File: config.mk
export PLATFORM = ihp-sg13g2
export DESIGN_NAME = mult_div_unit
export DESIGN_NICKNAME = d
export VERILOG_FILES = /design/src/rtl/mips_pkg.sv /design/src/rtl/mult_div_unit.sv
export SDC_FILE = /design/constraint.sdc
export NUM_CORES = 1
export LEC_CHECK = 0
export ABC_CLOCK_PERIOD_IN_PS = 3400
export BUFFER_PORTS_ARGS = -buffer_cell sg13g2_buf_1
export CORE_MARGIN = 20
export CORE_UTILIZATION = 40
export DETAILED_ROUTE_END_ITERATION = 8
export GPL_TIMING_DRIVEN = 0
export PLACE_DENSITY_LB_ADDON = 0.08
export SYNTH_ARGS = -nofsm -noshare
export SYNTH_HDL_FRONTEND = slang
export SYNTH_SLANG_ARGS = --single-unit
File: constraint.sdc
create_clock -name i_clk -period 3.4 [get_ports i_clk]
set_input_delay 0.68 -clock i_clk [delete_from_list [all_inputs] [get_ports i_clk]]
set_output_delay 0.68 -clock i_clk [all_outputs]
set_load 0.02 [all_outputs]
File: src/rtl/mips_pkg.sv
// Shared MIPS constants: R-type function codes, multiply/divide FSM encoding
// and small helpers used by the decoder, ALU control and mult/div unit.
package mips_pkg;

  localparam int unsigned SIZE      = 32;
  localparam int unsigned FUNC_SIZE = 6;
  localparam int unsigned CNT_W     = 5;

  localparam logic [FUNC_SIZE-1:0] FUNC_MTHI  = 6'b010001;
  localparam logic [FUNC_SIZE-1:0] FUNC_MTLO  = 6'b010011;
  localparam logic [FUNC_SIZE-1:0] FUNC_MULT  = 6'b011000;
  localparam logic [FUNC_SIZE-1:0] FUNC_MULTU = 6'b011001;
  localparam logic [FUNC_SIZE-1:0] FUNC_DIV   = 6'b011010;
  localparam logic [FUNC_SIZE-1:0] FUNC_DIVU  = 6'b011011;

  typedef enum logic [1:0] {
    ST_IDLE = 2'd0,
    ST_CALC = 2'd1,
    ST_FIX  = 2'd2
  } md_state_e;

  // True for the four iterative HI/LO producing functions.
  function automatic logic is_muldiv(input logic [FUNC_SIZE-1:0] f);
    return (f == FUNC_MULT) || (f == FUNC_MULTU) ||
           (f == FUNC_DIV)  || (f == FUNC_DIVU);
  endfunction

  function automatic logic [SIZE-1:0] abs_if(input logic [SIZE-1:0] x,
                                             input logic            en);
    return (en && x[SIZE-1]) ? (~x + SIZE'(1)) : x;
  endfunction

endpackage

File: src/rtl/mult_div_unit.sv
// Iterative MIPS multiply/divide unit with HI/LO registers: 32 shift-add or
// restoring shift-subtract steps on magnitudes, then a sign-fix cycle.
module mult_div_unit
  import mips_pkg::*;
(
  input  logic                 i_clk,
  input  logic                 i_rst,
  input  logic                 i_start,
  input  logic [FUNC_SIZE-1:0] i_func,
  input  logic [SIZE-1:0]      i_op_a,
  input  logic [SIZE-1:0]      i_op_b,
  input  logic                 i_flush,
  output logic                 o_busy,
  output logic                 o_done,
  output logic [SIZE-1:0]      o_hi,
  output logic [SIZE-1:0]      o_lo
);

  md_state_e        r_state;
  logic             r_busy;
  logic             r_done;
  logic [SIZE-1:0]  r_hi;
  logic [SIZE-1:0]  r_lo;
  logic [SIZE-1:0]  r_acc;
  logic [SIZE-1:0]  r_q;
  logic [SIZE-1:0]  r_m;
  logic [CNT_W-1:0] r_cnt;
  logic             r_is_div;
  logic             r_neg_q;
  logic             r_neg_r;
  logic             r_dz;

  logic              w_signed;
  logic [SIZE-1:0]   w_abs_a;
  logic [SIZE-1:0]   w_abs_b;
  logic [SIZE:0]     w_add_a;
  logic [SIZE:0]     w_add_b;
  logic [SIZE:0]     w_sum;
  logic              w_ge;
  logic [2*SIZE-1:0] w_prod_neg;
  logic [SIZE-1:0]   w_quot;
  logic [SIZE-1:0]   w_rem;

  // Shared SIZE+1-bit adder: add for multiply, subtract for divide.
  always_comb begin
    w_signed = ~i_func[0];
    w_abs_a  = abs_if(i_op_a, w_signed);
    w_abs_b  = abs_if(i_op_b, w_signed);
    w_add_a  = {1'b0, r_acc};
    w_add_b  = r_q[0] ? {1'b0, r_m} : '0;
    if (r_is_div) begin
      w_add_a = {r_acc, r_q[SIZE-1]};
      w_add_b = {1'b0, r_m};
    end
    w_sum = w_add_a + (r_is_div ? ~w_add_b : w_add_b) + {{SIZE{1'b0}}, r_is_div};
    // Partial remainder with its top bit set always exceeds any divisor.
    w_ge       = r_acc[SIZE-1] | ~w_sum[SIZE];
    w_prod_neg = ~{r_acc, r_q} + {{(2*SIZE-1){1'b0}}, 1'b1};
    w_quot     = r_dz ? '1 : (r_neg_q ? (~r_q + SIZE'(1)) : r_q);
    w_rem      = r_neg_r ? (~r_acc + SIZE'(1)) : r_acc;
  end

  // FSM, datapath iteration and HI/LO update.
  always_ff @(posedge i_clk) begin
    if (i_rst) begin
      r_state  <= ST_IDLE;
      r_busy   <= 1'b0;
      r_done   <= 1'b0;
      r_hi     <= '0;
      r_lo     <= '0;
      r_acc    <= '0;
      r_q      <= '0;
      r_m      <= '0;
      r_cnt    <= '0;
      r_is_div <= 1'b0;
      r_neg_q  <= 1'b0;
      r_neg_r  <= 1'b0;
      r_dz     <= 1'b0;
    end else begin
      r_done <= 1'b0;
      case (r_state)
        ST_IDLE: begin
          if (i_start && !i_flush) begin
            if (i_func == FUNC_MTHI) begin
              r_hi <= i_op_a;
            end else if (i_func == FUNC_MTLO) begin
              r_lo <= i_op_a;
            end else if (is_muldiv(i_func)) begin
              r_state  <= ST_CALC;
              r_busy   <= 1'b1;
              r_cnt    <= '0;
              r_acc    <= '0;
              r_is_div <= i_func[1];
              r_neg_q  <= w_signed & (i_op_a[SIZE-1] ^ i_op_b[SIZE-1]);
              r_neg_r  <= w_signed & i_op_a[SIZE-1];
              r_dz     <= i_func[1] & (i_op_b == '0);
              // Divide keeps the dividend in r_q; multiply keeps the multiplier.
              r_q      <= i_func[1] ? w_abs_a : w_abs_b;
              r_m      <= i_func[1] ? w_abs_b : w_abs_a;
            end
          end
        end
        ST_CALC: begin
          if (i_flush) begin
            r_state <= ST_IDLE;
            r_busy  <= 1'b0;
            r_cnt   <= '0;
          end else begin
            if (r_is_div) begin
              if (w_ge) begin
                r_acc <= w_sum[SIZE-1:0];
                r_q   <= {r_q[SIZE-2:0], 1'b1};
              end else begin
                r_acc <= {r_acc[SIZE-2:0], r_q[SIZE-1]};
                r_q   <= {r_q[SIZE-2:0], 1'b0};
              end
            end else begin
              r_acc <= w_sum[SIZE:1];
              r_q   <= {w_sum[0], r_q[SIZE-1:1]};
            end
            r_cnt <= r_cnt + CNT_W'(1);
            if (r_cnt == CNT_W'(SIZE - 1)) begin
              r_state <= ST_FIX;
            end
          end
        end
        ST_FIX: begin
          r_state <= ST_IDLE;
          r_busy  <= 1'b0;
          r_cnt   <= '0;
          if (!i_flush) begin
            r_done <= 1'b1;
            if (r_is_div) begin
              r_hi <= w_rem;
              r_lo <= w_quot;
            end else begin
              {r_hi, r_lo} <= r_neg_q ? w_prod_neg : {r_acc, r_q};
            end
          end
        end
        default: begin
          r_state <= ST_IDLE;
          r_busy  <= 1'b0;
        end
      endcase
    end
  end

  assign o_busy = r_busy;
  assign o_done = r_done;
  assign o_hi   = r_hi;
  assign o_lo   = r_lo;

endmodule
==> flow_metrics.py, run 1 <==
metrics = {
    "drt": {
        "routed-via-count": 20600,
        "wl_um": 117000,
        "avgRoutedWirePerCell_um": 38.4,
        "drc_errors": 0,
        "drtAntennaViolNets": 0,
        "viasPerCell": 6.74,
        "dr.first_iter.drc_count": 1990,
        "drt_first_pass_iters": 5,
    },
    "cells_and_area": {
        "final_net_count": 3114,
        "layout.area.seq_mm2": 0.00848,
        "number_of_filler_instances_in_the_final_layout": 4852,
        "post_route_cells_drive_above_1_share_pct": 8.52,
        "post_route_design_area_mm2": 0.0376,
        "most-common-layout-cells": "469 x buf_1, 284 x nand2_1, 277 x nor2_1, 249 x a21oi_1, 236 x o21ai_1",
        "areaGrowthSynthToFinish_pct": 19.0,
        "stdcell_count": 3051,
        "num_antenna_cells": 0,
        "multiInputGateArea_mm2": 0.0188,
        "most_common_cell_after_layout_fill_and_taps_aside": "buf_1",
    },
    "floorplanning": {
        "std_cell_rows": 73,
        "fp.dieW_um": 321,
        "io-pin-count": 140,
        "number_of_tapcells": 0,
        "dieArea_mm2": 0.103,
        "chip_height_um": 321,
        "starting_utilization_of_the_core_area_pct": 40.8,
        "fp.coreArea_mm2": 0.0774,
    },
    "setup_path": {
        "cp-start-kind": "register",
        "worst_ep_required_time_ns": 3.58,
        "critical_path.most_common_cell": "buf_4",
        "critPathMaxStageDelay_ns": 0.28,
        "timing.critical_path.fanout_max": 8,
        "worst-setup-path-type": "register to register",
        "worst_path_max_delay_cell": "o21ai_1",
        "critPathCaptureType": "register",
        "path_cells": "buf_16 > buf_16 > buf_4 > buf_16 > buf_4 > buf_16 > buf_4 > buf_16 > buf_4 > buf_16 > buf_4 > buf_2 > buf_8 > buf_4 > buf_8 > a21oi_1 > buf_8 > buf_2 > buf_4 > buf_2 > a21oi_1 > xor2_1 > o21ai_1 > o21ai_1",
        "timing.critical_path.arrival_ns": 3.44,
    },
    "synth": {
        "ys.warnings.count": 1,
        "ys_top_cells_by_area": "dfrbpq_1 27%, a21oi_1 7.3%, o21ai_1 6.8%, nand2_1 6.5%, nor2_1 6.4%",
        "synth_xor_area_share_pct": 7.27,
        "post_synth_instance_area_mm2": 0.0315,
        "postSynthCellCount": 2522,
        "yosys.area_share.simple_pct": 26.4,
        "synth_seq_area_share_pct": 26.9,
        "synth_comb_area_leader": "simple AND/OR/NAND/NOR gates",
        "yosys-mux-area-fraction_pct": 3.16,
        "synth_flop_cell": "dfrbpq_1",
        "synth_seq_cells": 173,
        "yosys.area.top_type": "dfrbpq_1",
        "post_synth_num_cell_types": 39,
        "synth-compound-area-share_pct": 22.6,
        "synth_top_area_share_pct": 26.9,
        "avgSynthCellArea_um2": 12.5,
    },
    "cts": {
        "worst_skew_pair.late_latency_ns": 0.32,
        "cts-htree-levels": 5,
        "max-clock-path-buffers": 3,
        "cts_inserted_buffers": 49,
        "clkSlewWorstSetupHoldPaths_ns": 0.02,
        "cts_tree": "done",
        "postCtsHoldBufs": 0,
        "clock-root-buffer": "buf_16",
        "clock_sink_count": 173,
    },
    "placement": {
        "gpl.final_weighted_congestion": 0.574,
        "port_buffers": 114,
        "placed_cells": 2985,
        "dpl-instance-area_mm2": 0.0349,
        "hpwl_um": 97400,
    },
    "sta": {
        "timing_max_transition_violations_final": 0,
        "worst_pin_slew_ns": 0.615,
        "pins_over_their_fanout_limit": 1,
        "final.period_utilization_pct": 96.0,
        "final.min_clock_period_ns": 3.26,
        "finalHoldViolCount": 0,
        "fin_worst_skew_ns": 0.0168,
        "clock.fmax_mhz": 306,
        "setup_viol": 0,
        "maxSlewHeadroom_pct": 75.5,
        "unrepaired_setup_endpoints_after_global_routing": "no",
    },
    "power_and_ir_drop": {
        "seq_power_share_pct": 44.4,
        "power_frac_comb_pct": 7.5,
        "power.switching_fraction_pct": 19.6,
        "pwr_density_cell_mw_per_mm2": 167,
        "clock_power_share_pct": 48.1,
        "vdd_ir_drop_max_mv": 5.75,
        "internal_power_uw": 5030,
        "cellLeakagePower_uw": 2.66,
        "power_switching_uw": 1230,
    },
    "global_route": {
        "number_of_antenna_violations_at_the_first_check_in_global_routing": 0,
        "grt_usage_pct": 14.8,
        "grt_max_degree": 17,
        "number_of_global_route_vias_before_repair": 19400,
        "wire_length_of_the_first_global_routing_pass_um": 163000,
        "grt-ovfl-total": 0,
    },
    "job": {
        "maximum_capacitance_violations": 0,
    },
    "status": {
        "failing_checks": "fanout limit",
        "status": "complete, but fails checks",
    },
    "hold_path": {
        "hold_path_class": "register to register",
    },
}
==> synthesized netlist by cell type (all sizes together), types with 42 or more instances <==
cell type,instances
o21ai,236
dfrbpq,173
nor2b,42
xor2,52
nand2,285
xnor2,106
buf,360
a22oi,57
inv,96
a221oi,100
a21o,47
nor2,279
nand2b,57
mux2,55
nor3,113
nand3,43
and2,55
a21oi,254
==> stage by stage <==
stage               hold slack, ns  setup WS (ns)  power (uW)  setup TNS, ns  utilization (%)
floorplan                    0.271           1.05        3070              0                -
global placement             0.288          0.402        3220              0             43.5
detailed placement           0.287          -2.06        3250        -184.50             45.1
CTS                          0.293        0.00868        6260              0             48.3
global route                 0.309        0.00321        6420              0             48.5
finish                       0.290          0.137        6260              0             48.5
==> flip-flops by register name, summed over array words and instances, names as in the netlist, 2 cells and up <==
signal and cells:
o_lo 32, r_m 32, r_q 32, r_cnt 5, r_state 2, o_hi 32
r_acc 32
==> power groups by stage <==
stage | Clock (uW) | Combinational [uW] | Sequential, uW
5_1_grt | 3130 | 508 | 2780
3_3_place_gp | 0 | 425 | 2800
3_5_place_dp | 0 | 450 | 2800
2_1_floorplan | 0 | 276 | 2800
6_report | 3010 | 471 | 2780
4_1_cts | 3030 | 453 | 2780
==> per-layer routing <==
metal / wire [um] / part of all wire (%) / global-route usage (%) / vias up
Metal3: 49500 / 42 / 22.7 / 1255
Metal5: 580 / 0.49 / 0.0133 / -
Metal2: 53400 / 46 / 35.5 / 9637
Metal4: 13700 / 12 / 2.54 / 67
Metal1: - / - / - / 9592
==> worst max-delay path, delay by kind of cell, from the launching register on <==
| family | cells | cell delay, ns |
|---|---|---|
| buffers and inverters | 19 | 2.20 |
| XOR/XNOR | 1 | 0.13 |
| AO/OA/AOI/OAI | 4 | 0.57 |
| flip-flops | 1 | 0.21 |
==> cell type report <==
type,instances,share of cell area [%]
clock buffer,49,5.92
inverter,96,1.42
sequential,173,22.6
multi-input combinational,1891,50.0
timing repair buffer,295,6.35
tie,173,3.34
clock inverter,13,0.188
buffer,361,10.3
==> cell families after synthesis <==
kind of cell	count (synthesis)
simple gates	984
compound gates	694
xor+xnor	158
flops	173
mux	55
other cells	1
buf+inv	457
==> repair_timing <==
| action | CTS | global route |
|---|---|---|
| pin swaps | 3 | 7 |
| endpoints found under the setup margin | 127 | 60 |
| gates resized for setup | 51 | 31 |
| setup buffers | 1 | 3 |
==> worst paths after layout <==
kind         depth (start not counted)  slack [ns]  startpoint       end
max                                 24        0.14    r_is_div  o_hi[12]
min                                  2        0.29     o_hi[0]   o_hi[0]
max reg2reg                         24        0.14    r_is_div  o_hi[12]
min reg2reg                          2        0.29     o_hi[0]   o_hi[0]
No activity file was read; power rests on OpenSTA's default activity.
==> run 2: changes to the inputs <==
- ABC_CLOCK_PERIOD_IN_PS: 3400 -> unset
- BUFFER_PORTS_ARGS: -buffer_cell sg13g2_buf_1 -> -buffer_cell sg13g2_buf_2
==> flow_metrics.py, run 2 (same netlist as run 1, synthesis figures left out) <==
metrics = {
    "drt": {
        "avgRoutedWirePerCell_um": 38.3,
        "drt_first_pass_iters": 5,
        "drc_errors": 0,
        "dr.first_iter.drc_count": 1905,
        "drtAntennaViolNets": 0,
        "routed-via-count": 20600,
        "viasPerCell": 6.76,
        "wl_um": 117000,
    },
    "sta": {
        "worst_pin_slew_ns": 0.543,
        "finalHoldViolCount": 0,
        "final.period_utilization_pct": 97.4,
        "fin_worst_skew_ns": 0.0206,
        "maxSlewHeadroom_pct": 78.4,
        "clock.fmax_mhz": 302,
        "pins_over_their_fanout_limit": 1,
        "unrepaired_setup_endpoints_after_global_routing": "no",
        "setup_viol": 0,
        "fin_tns_setup_ns": 0,
        "final.min_clock_period_ns": 3.31,
        "timing_max_transition_violations_final": 0,
    },
    "cts": {
        "clock-root-buffer": "buf_16",
        "cts_tree": "done",
        "worst_skew_pair.late_latency_ns": 0.32,
        "max-clock-path-buffers": 3,
        "cts-htree-levels": 5,
        "cts_inserted_buffers": 49,
        "clkSlewWorstSetupHoldPaths_ns": 0.02,
        "clock_sink_count": 173,
    },
    "setup_path": {
        "critPathMaxStageDelay_ns": 0.37,
        "critical_path.most_common_cell": "buf_4",
        "path_cells": "buf_16 > buf_16 > buf_4 > buf_16 > buf_4 > buf_16 > buf_8 > buf_16 > buf_4 > buf_16 > buf_4 > buf_2 > buf_4 > buf_4 > buf_4 > buf_8 > buf_4 > o21ai_1 > nand3_1 > a21oi_1 > xor2_1 > o21ai_1 > nor2_1 > nor3_1",
        "path_delay_family": "buffers and inverters",
        "worst_ep_required_time_ns": 3.57,
        "worst-setup-path-type": "register to register",
        "timing.critical_path.fanout_max": 8,
        "critPathCaptureType": "register",
        "timing.critical_path.arrival_ns": 3.48,
        "cp-start-kind": "register",
        "worst_path_max_delay_cell": "o21ai_1",
        "critical_path_buf_inv_count": 17,
    },
    "cells_and_area": {
        "post_route_cells_drive_above_1_share_pct": 12.3,
        "final_core_util_pct": 48.9,
        "stdcell_count": 3053,
        "most-common-layout-cells": "358 x buf_1, 284 x nand2_1, 277 x nor2_1, 249 x a21oi_1, 236 x o21ai_1",
        "final_net_count": 3116,
        "areaGrowthSynthToFinish_pct": 19.8,
        "post_route_design_area_mm2": 0.0378,
        "num_antenna_cells": 0,
        "most_common_cell_after_layout_fill_and_taps_aside": "buf_1",
    },
    "floorplanning": {
        "chip_height_um": 321,
        "starting_utilization_of_the_core_area_pct": 40.8,
        "io-pin-count": 140,
        "std_cell_rows": 73,
        "number_of_tapcells": 0,
        "fp.dieW_um": 321,
        "dieArea_mm2": 0.103,
        "fp.coreArea_mm2": 0.0774,
    },
    "global_route": {
        "grt_usage_pct": 14.6,
        "grt_max_degree": 17,
        "wire_length_of_the_first_global_routing_pass_um": 161000,
        "number_of_global_route_vias_before_repair": 19300,
        "number_of_antenna_violations_at_the_first_check_in_global_routing": 0,
        "grt-ovfl-total": 0,
    },
    "placement": {
        "gpl.final_weighted_congestion": 0.575,
        "placed_cells": 2985,
        "hpwl_um": 97200,
        "dpl-instance-area_mm2": 0.0351,
        "port_buffers": 114,
    },
    "status": {
        "status": "complete, but fails checks",
        "failing_checks": "fanout limit",
    },
    "power_and_ir_drop": {
        "cellLeakagePower_uw": 2.66,
        "vdd_ir_drop_max_mv": 3.87,
        "pwr_density_cell_mw_per_mm2": 165,
        "power.total_uw": 6230,
    },
    "job": {
        "maximum_capacitance_violations": 0,
    },
    "hold_path": {
        "hold_path_class": "register to register",
    },
}
==> run 2: report_power, final <==
part,total (uW),internal (uW),switching (uW)
clock,2980,2100,878
sequential,2780,2780,2.50
combinational,476,161,315
==> run 2: repair_timing <==
action / in CTS / in global routing
pin swaps: 5 / 7
endpoints found under the setup margin: 127 / 73
hold buffers: 0 / 0
endpoints found under the hold margin: 0 / 0
setup buffers: 0 / 6
gates resized for setup: 54 / 27
==> run 2: area by class of cell <==
| type | count | area [um2] |
|---|---|---|
| Clock buffer | 49 | 2220 |
| Fill cell | 4788 | 39600 |
| Sequential cell | 173 | 8480 |
| Clock inverter | 13 | 70.8 |
| Inverter | 96 | 528 |
| Buffer | 361 | 3870 |
| Timing Repair Buffer | 297 | 2600 |
| Multi-Input combinational cell | 1891 | 18800 |
| Tie cell | 173 | 1260 |
==> run 2: metrics by stage <==
stage	setup WS, ns	hold WS, ns
final	0.0895	0.295
after global placement	0.405	0.289
after CTS	-0.0549	0.299
after detailed placement	-2.05	0.291
after floorplan	1.05	0.271
after global routing	0.00530	0.305
==> run 2: layer usage <==
metal / vias up / global-route usage, % / routed length [um]
Metal5: - / 0.146 / 569
Metal4: 40 / 2.39 / 13500
Metal3: 1326 / 22.1 / 49000
Metal2: 9684 / 35.3 / 53800
Metal1: 9583 / - / -
==> run 2: worst paths after layout <==
check                              start  endpoint  slack [ns]  cells past startpoint
worst max register to register  r_is_div   o_hi[5]        0.09                     24
worst min-delay path            o_lo[25]  o_lo[25]        0.29                      2
worst max-delay path            r_is_div   o_hi[5]        0.09                     24
worst min register to register  o_lo[25]  o_lo[25]        0.29                      2
==> run 2: worst min-delay path, cell delays in order, from the launching register on <==
cell and delay [ns]:
dfrbpq_1 0.17, nand2_1 0.03, a21oi_1 0.05
==> run 3: changes to the inputs <==
- HOLD_SLACK_MARGIN: unset -> 0.03
- SETUP_SLACK_MARGIN: unset -> 0.2
==> flow_metrics.py, run 3 (same netlist as run 1, synthesis figures left out) <==
metrics = {
    "global_route": {
        "number_of_antenna_violations_at_the_first_check_in_global_routing": 0,
        "number_of_global_route_vias_before_repair": 19300,
        "gr-max-usage-layer": "Metal2",
        "metal2_usage_grt_pct": 35.4,
        "wire_length_of_the_first_global_routing_pass_um": 162000,
        "gr-usage-metal3_pct": 22.2,
        "grt-ovfl-total": 0,
        "use_metal4_pct": 2.36,
        "grt_max_degree": 17,
        "grt_usage_pct": 14.6,
    },
    "cells_and_area": {
        "post_route_design_area_mm2": 0.0379,
        "post_route_cells_drive_above_1_share_pct": 12.4,
        "layout.area.seq_mm2": 0.00848,
        "areaGrowthSynthToFinish_pct": 20.0,
        "final_core_util_pct": 49.0,
        "most_common_cell_after_layout_fill_and_taps_aside": "buf_1",
        "final_net_count": 3117,
        "multiInputGateArea_mm2": 0.0188,
        "number_of_filler_instances_in_the_final_layout": 4775,
        "stdcell_count": 3054,
        "num_antenna_cells": 0,
        "most-common-layout-cells": "354 x buf_1, 284 x nand2_1, 276 x nor2_1, 249 x a21oi_1, 236 x o21ai_1",
    },
    "drt": {
        "routed-via-count": 20600,
        "drtAntennaViolNets": 0,
        "dr.first_iter.drc_count": 1890,
        "wl_um": 117000,
        "drt_first_pass_iters": 5,
        "drc_errors": 0,
        "avgRoutedWirePerCell_um": 38.2,
        "viasPerCell": 6.76,
    },
    "sta": {
        "pins_over_their_fanout_limit": 1,
        "finalHoldViolCount": 0,
        "unrepaired_setup_endpoints_after_global_routing": "yes",
        "setup_viol": 0,
        "final.min_clock_period_ns": 3.16,
        "postLayoutSetupSlackWorst_ns": 0.235,
        "clock.fmax_mhz": 316,
        "fin_worst_skew_ns": 0.0206,
        "maxSlewHeadroom_pct": 77.7,
        "timing_max_transition_violations_final": 0,
        "final.period_utilization_pct": 93.1,
        "worst_pin_slew_ns": 0.558,
    },
    "power_and_ir_drop": {
        "power_frac_comb_pct": 7.7,
        "seq_power_share_pct": 44.6,
        "clock_power_share_pct": 47.7,
        "power.total_uw": 6230,
        "vdd_ir_drop_max_mv": 3.87,
        "power_switching_uw": 1190,
        "pwr_density_cell_mw_per_mm2": 165,
        "power.switching_fraction_pct": 19.1,
        "cellLeakagePower_uw": 2.66,
        "internal_power_uw": 5040,
    },
    "setup_path": {
        "cp-start-kind": "primary input",
        "critPathCaptureType": "register",
        "timing.critical_path.arrival_ns": 3.36,
        "reg2reg_slack_ns": 0.30,
        "timing.critical_path.fanout_max": 8,
        "worst-setup-path-type": "primary input to register",
        "worst_ep_required_time_ns": 3.59,
    },
    "floorplanning": {
        "starting_utilization_of_the_core_area_pct": 40.8,
        "std_cell_rows": 73,
        "number_of_tapcells": 0,
        "fp.dieW_um": 321,
        "dieArea_mm2": 0.103,
        "chip_height_um": 321,
        "io-pin-count": 140,
        "fp.coreArea_mm2": 0.0774,
    },
    "placement": {
        "placed_cells": 2985,
        "hpwl_um": 97200,
        "dpl-instance-area_mm2": 0.0351,
        "setup_slack_placement_ns": -2.05,
        "gpl.final_weighted_congestion": 0.575,
        "port_buffers": 114,
    },
    "cts": {
        "clock_sink_count": 173,
        "max-clock-path-buffers": 3,
        "worst_skew_pair.late_latency_ns": 0.32,
        "cts_tree": "done",
        "cts_inserted_buffers": 49,
        "clkSlewWorstSetupHoldPaths_ns": 0.02,
        "cts-htree-levels": 5,
        "postCtsHoldBufs": 0,
        "clock-root-buffer": "buf_16",
    },
    "status": {
        "failing_checks": "fanout limit",
        "status": "complete, but fails checks",
    },
    "job": {
        "maximum_capacitance_violations": 0,
    },
    "hold_path": {
        "hold_path_class": "register to register",
    },
}
[run 3: cell count changes in the layout (fill, tap and decap cells not counted), moves of 2 or more]
cell and change:
buf_4 -2, buf_2 +2, buf_1 -4, buf_8 +5
[run 3: path summary, 6_finish.rpt]
check / from / end / depth (start not counted)
max: i_func[5] / r_acc[25] / 18
min: o_lo[25] / o_lo[25] / 2
max reg2reg: r_is_div / o_hi[5] / 24
min reg2reg: o_lo[25] / o_lo[25] / 2
[run 3: repair_timing]
item / CTS / global route
setup buffers: 3 / 4
gates cloned: 0 / 0
resized for setup: 71 / 25
pin swaps: 7 / 9
setup endpoints to repair: 127 / 69
[run 3: final cells by class]
type	instances	share of cell area, %
multi-input combinational	1891	49.6
inverter	96	1.40
buffer	361	10.2
clock buffer	49	5.87
tie	173	3.32
timing repair buffer	298	7.05
sequential	173	22.4
clock inverter	13	0.187
[run 3: worst max-delay path: stages]
cell and delay (ns):
buf_2 0.06, nor2_1 0.06, nand3_1 0.20, nor3_1 0.19, nor2b_1 0.23, nand2b_1 0.09
buf_1 0.13, nand2_1 0.05, buf_1 0.13, buf_1 0.29, nor2_1 0.09, buf_1 0.13
buf_1 0.25, buf_1 0.22, buf_1 0.28, nand2_1 0.10, o21ai_1 0.06, a21o_1 0.13
[run 3: per-stage QoR]
| step | hold WS [ns] | TNS [ns] |
|---|---|---|
| floorplan | 0.271 | 0 |
| global placement | 0.289 | 0 |
| detailed placement | 0.291 | -183.05 |
| CTS | 0.299 | 0 |
| global route | 0.305 | 0 |
| finish | 0.295 | 0 |
[run 3: power groups by stage]
stage,Sequential (uW),Combinational [uW],Clock [uW]
after floorplan,2800,276,0
after global placement,2800,429,0
after detailed placement,2800,454,0
after CTS,2780,463,2990
after global routing,2780,513,3090
final,2780,479,2980
[run 3: per-layer routing]
metal   routed length (um)  vias to the layer above
Metal3               49200                     1270
Metal1                   -                     9594
Metal4               13400                       39
Metal5                 480                        -
Metal2               53800                     9728
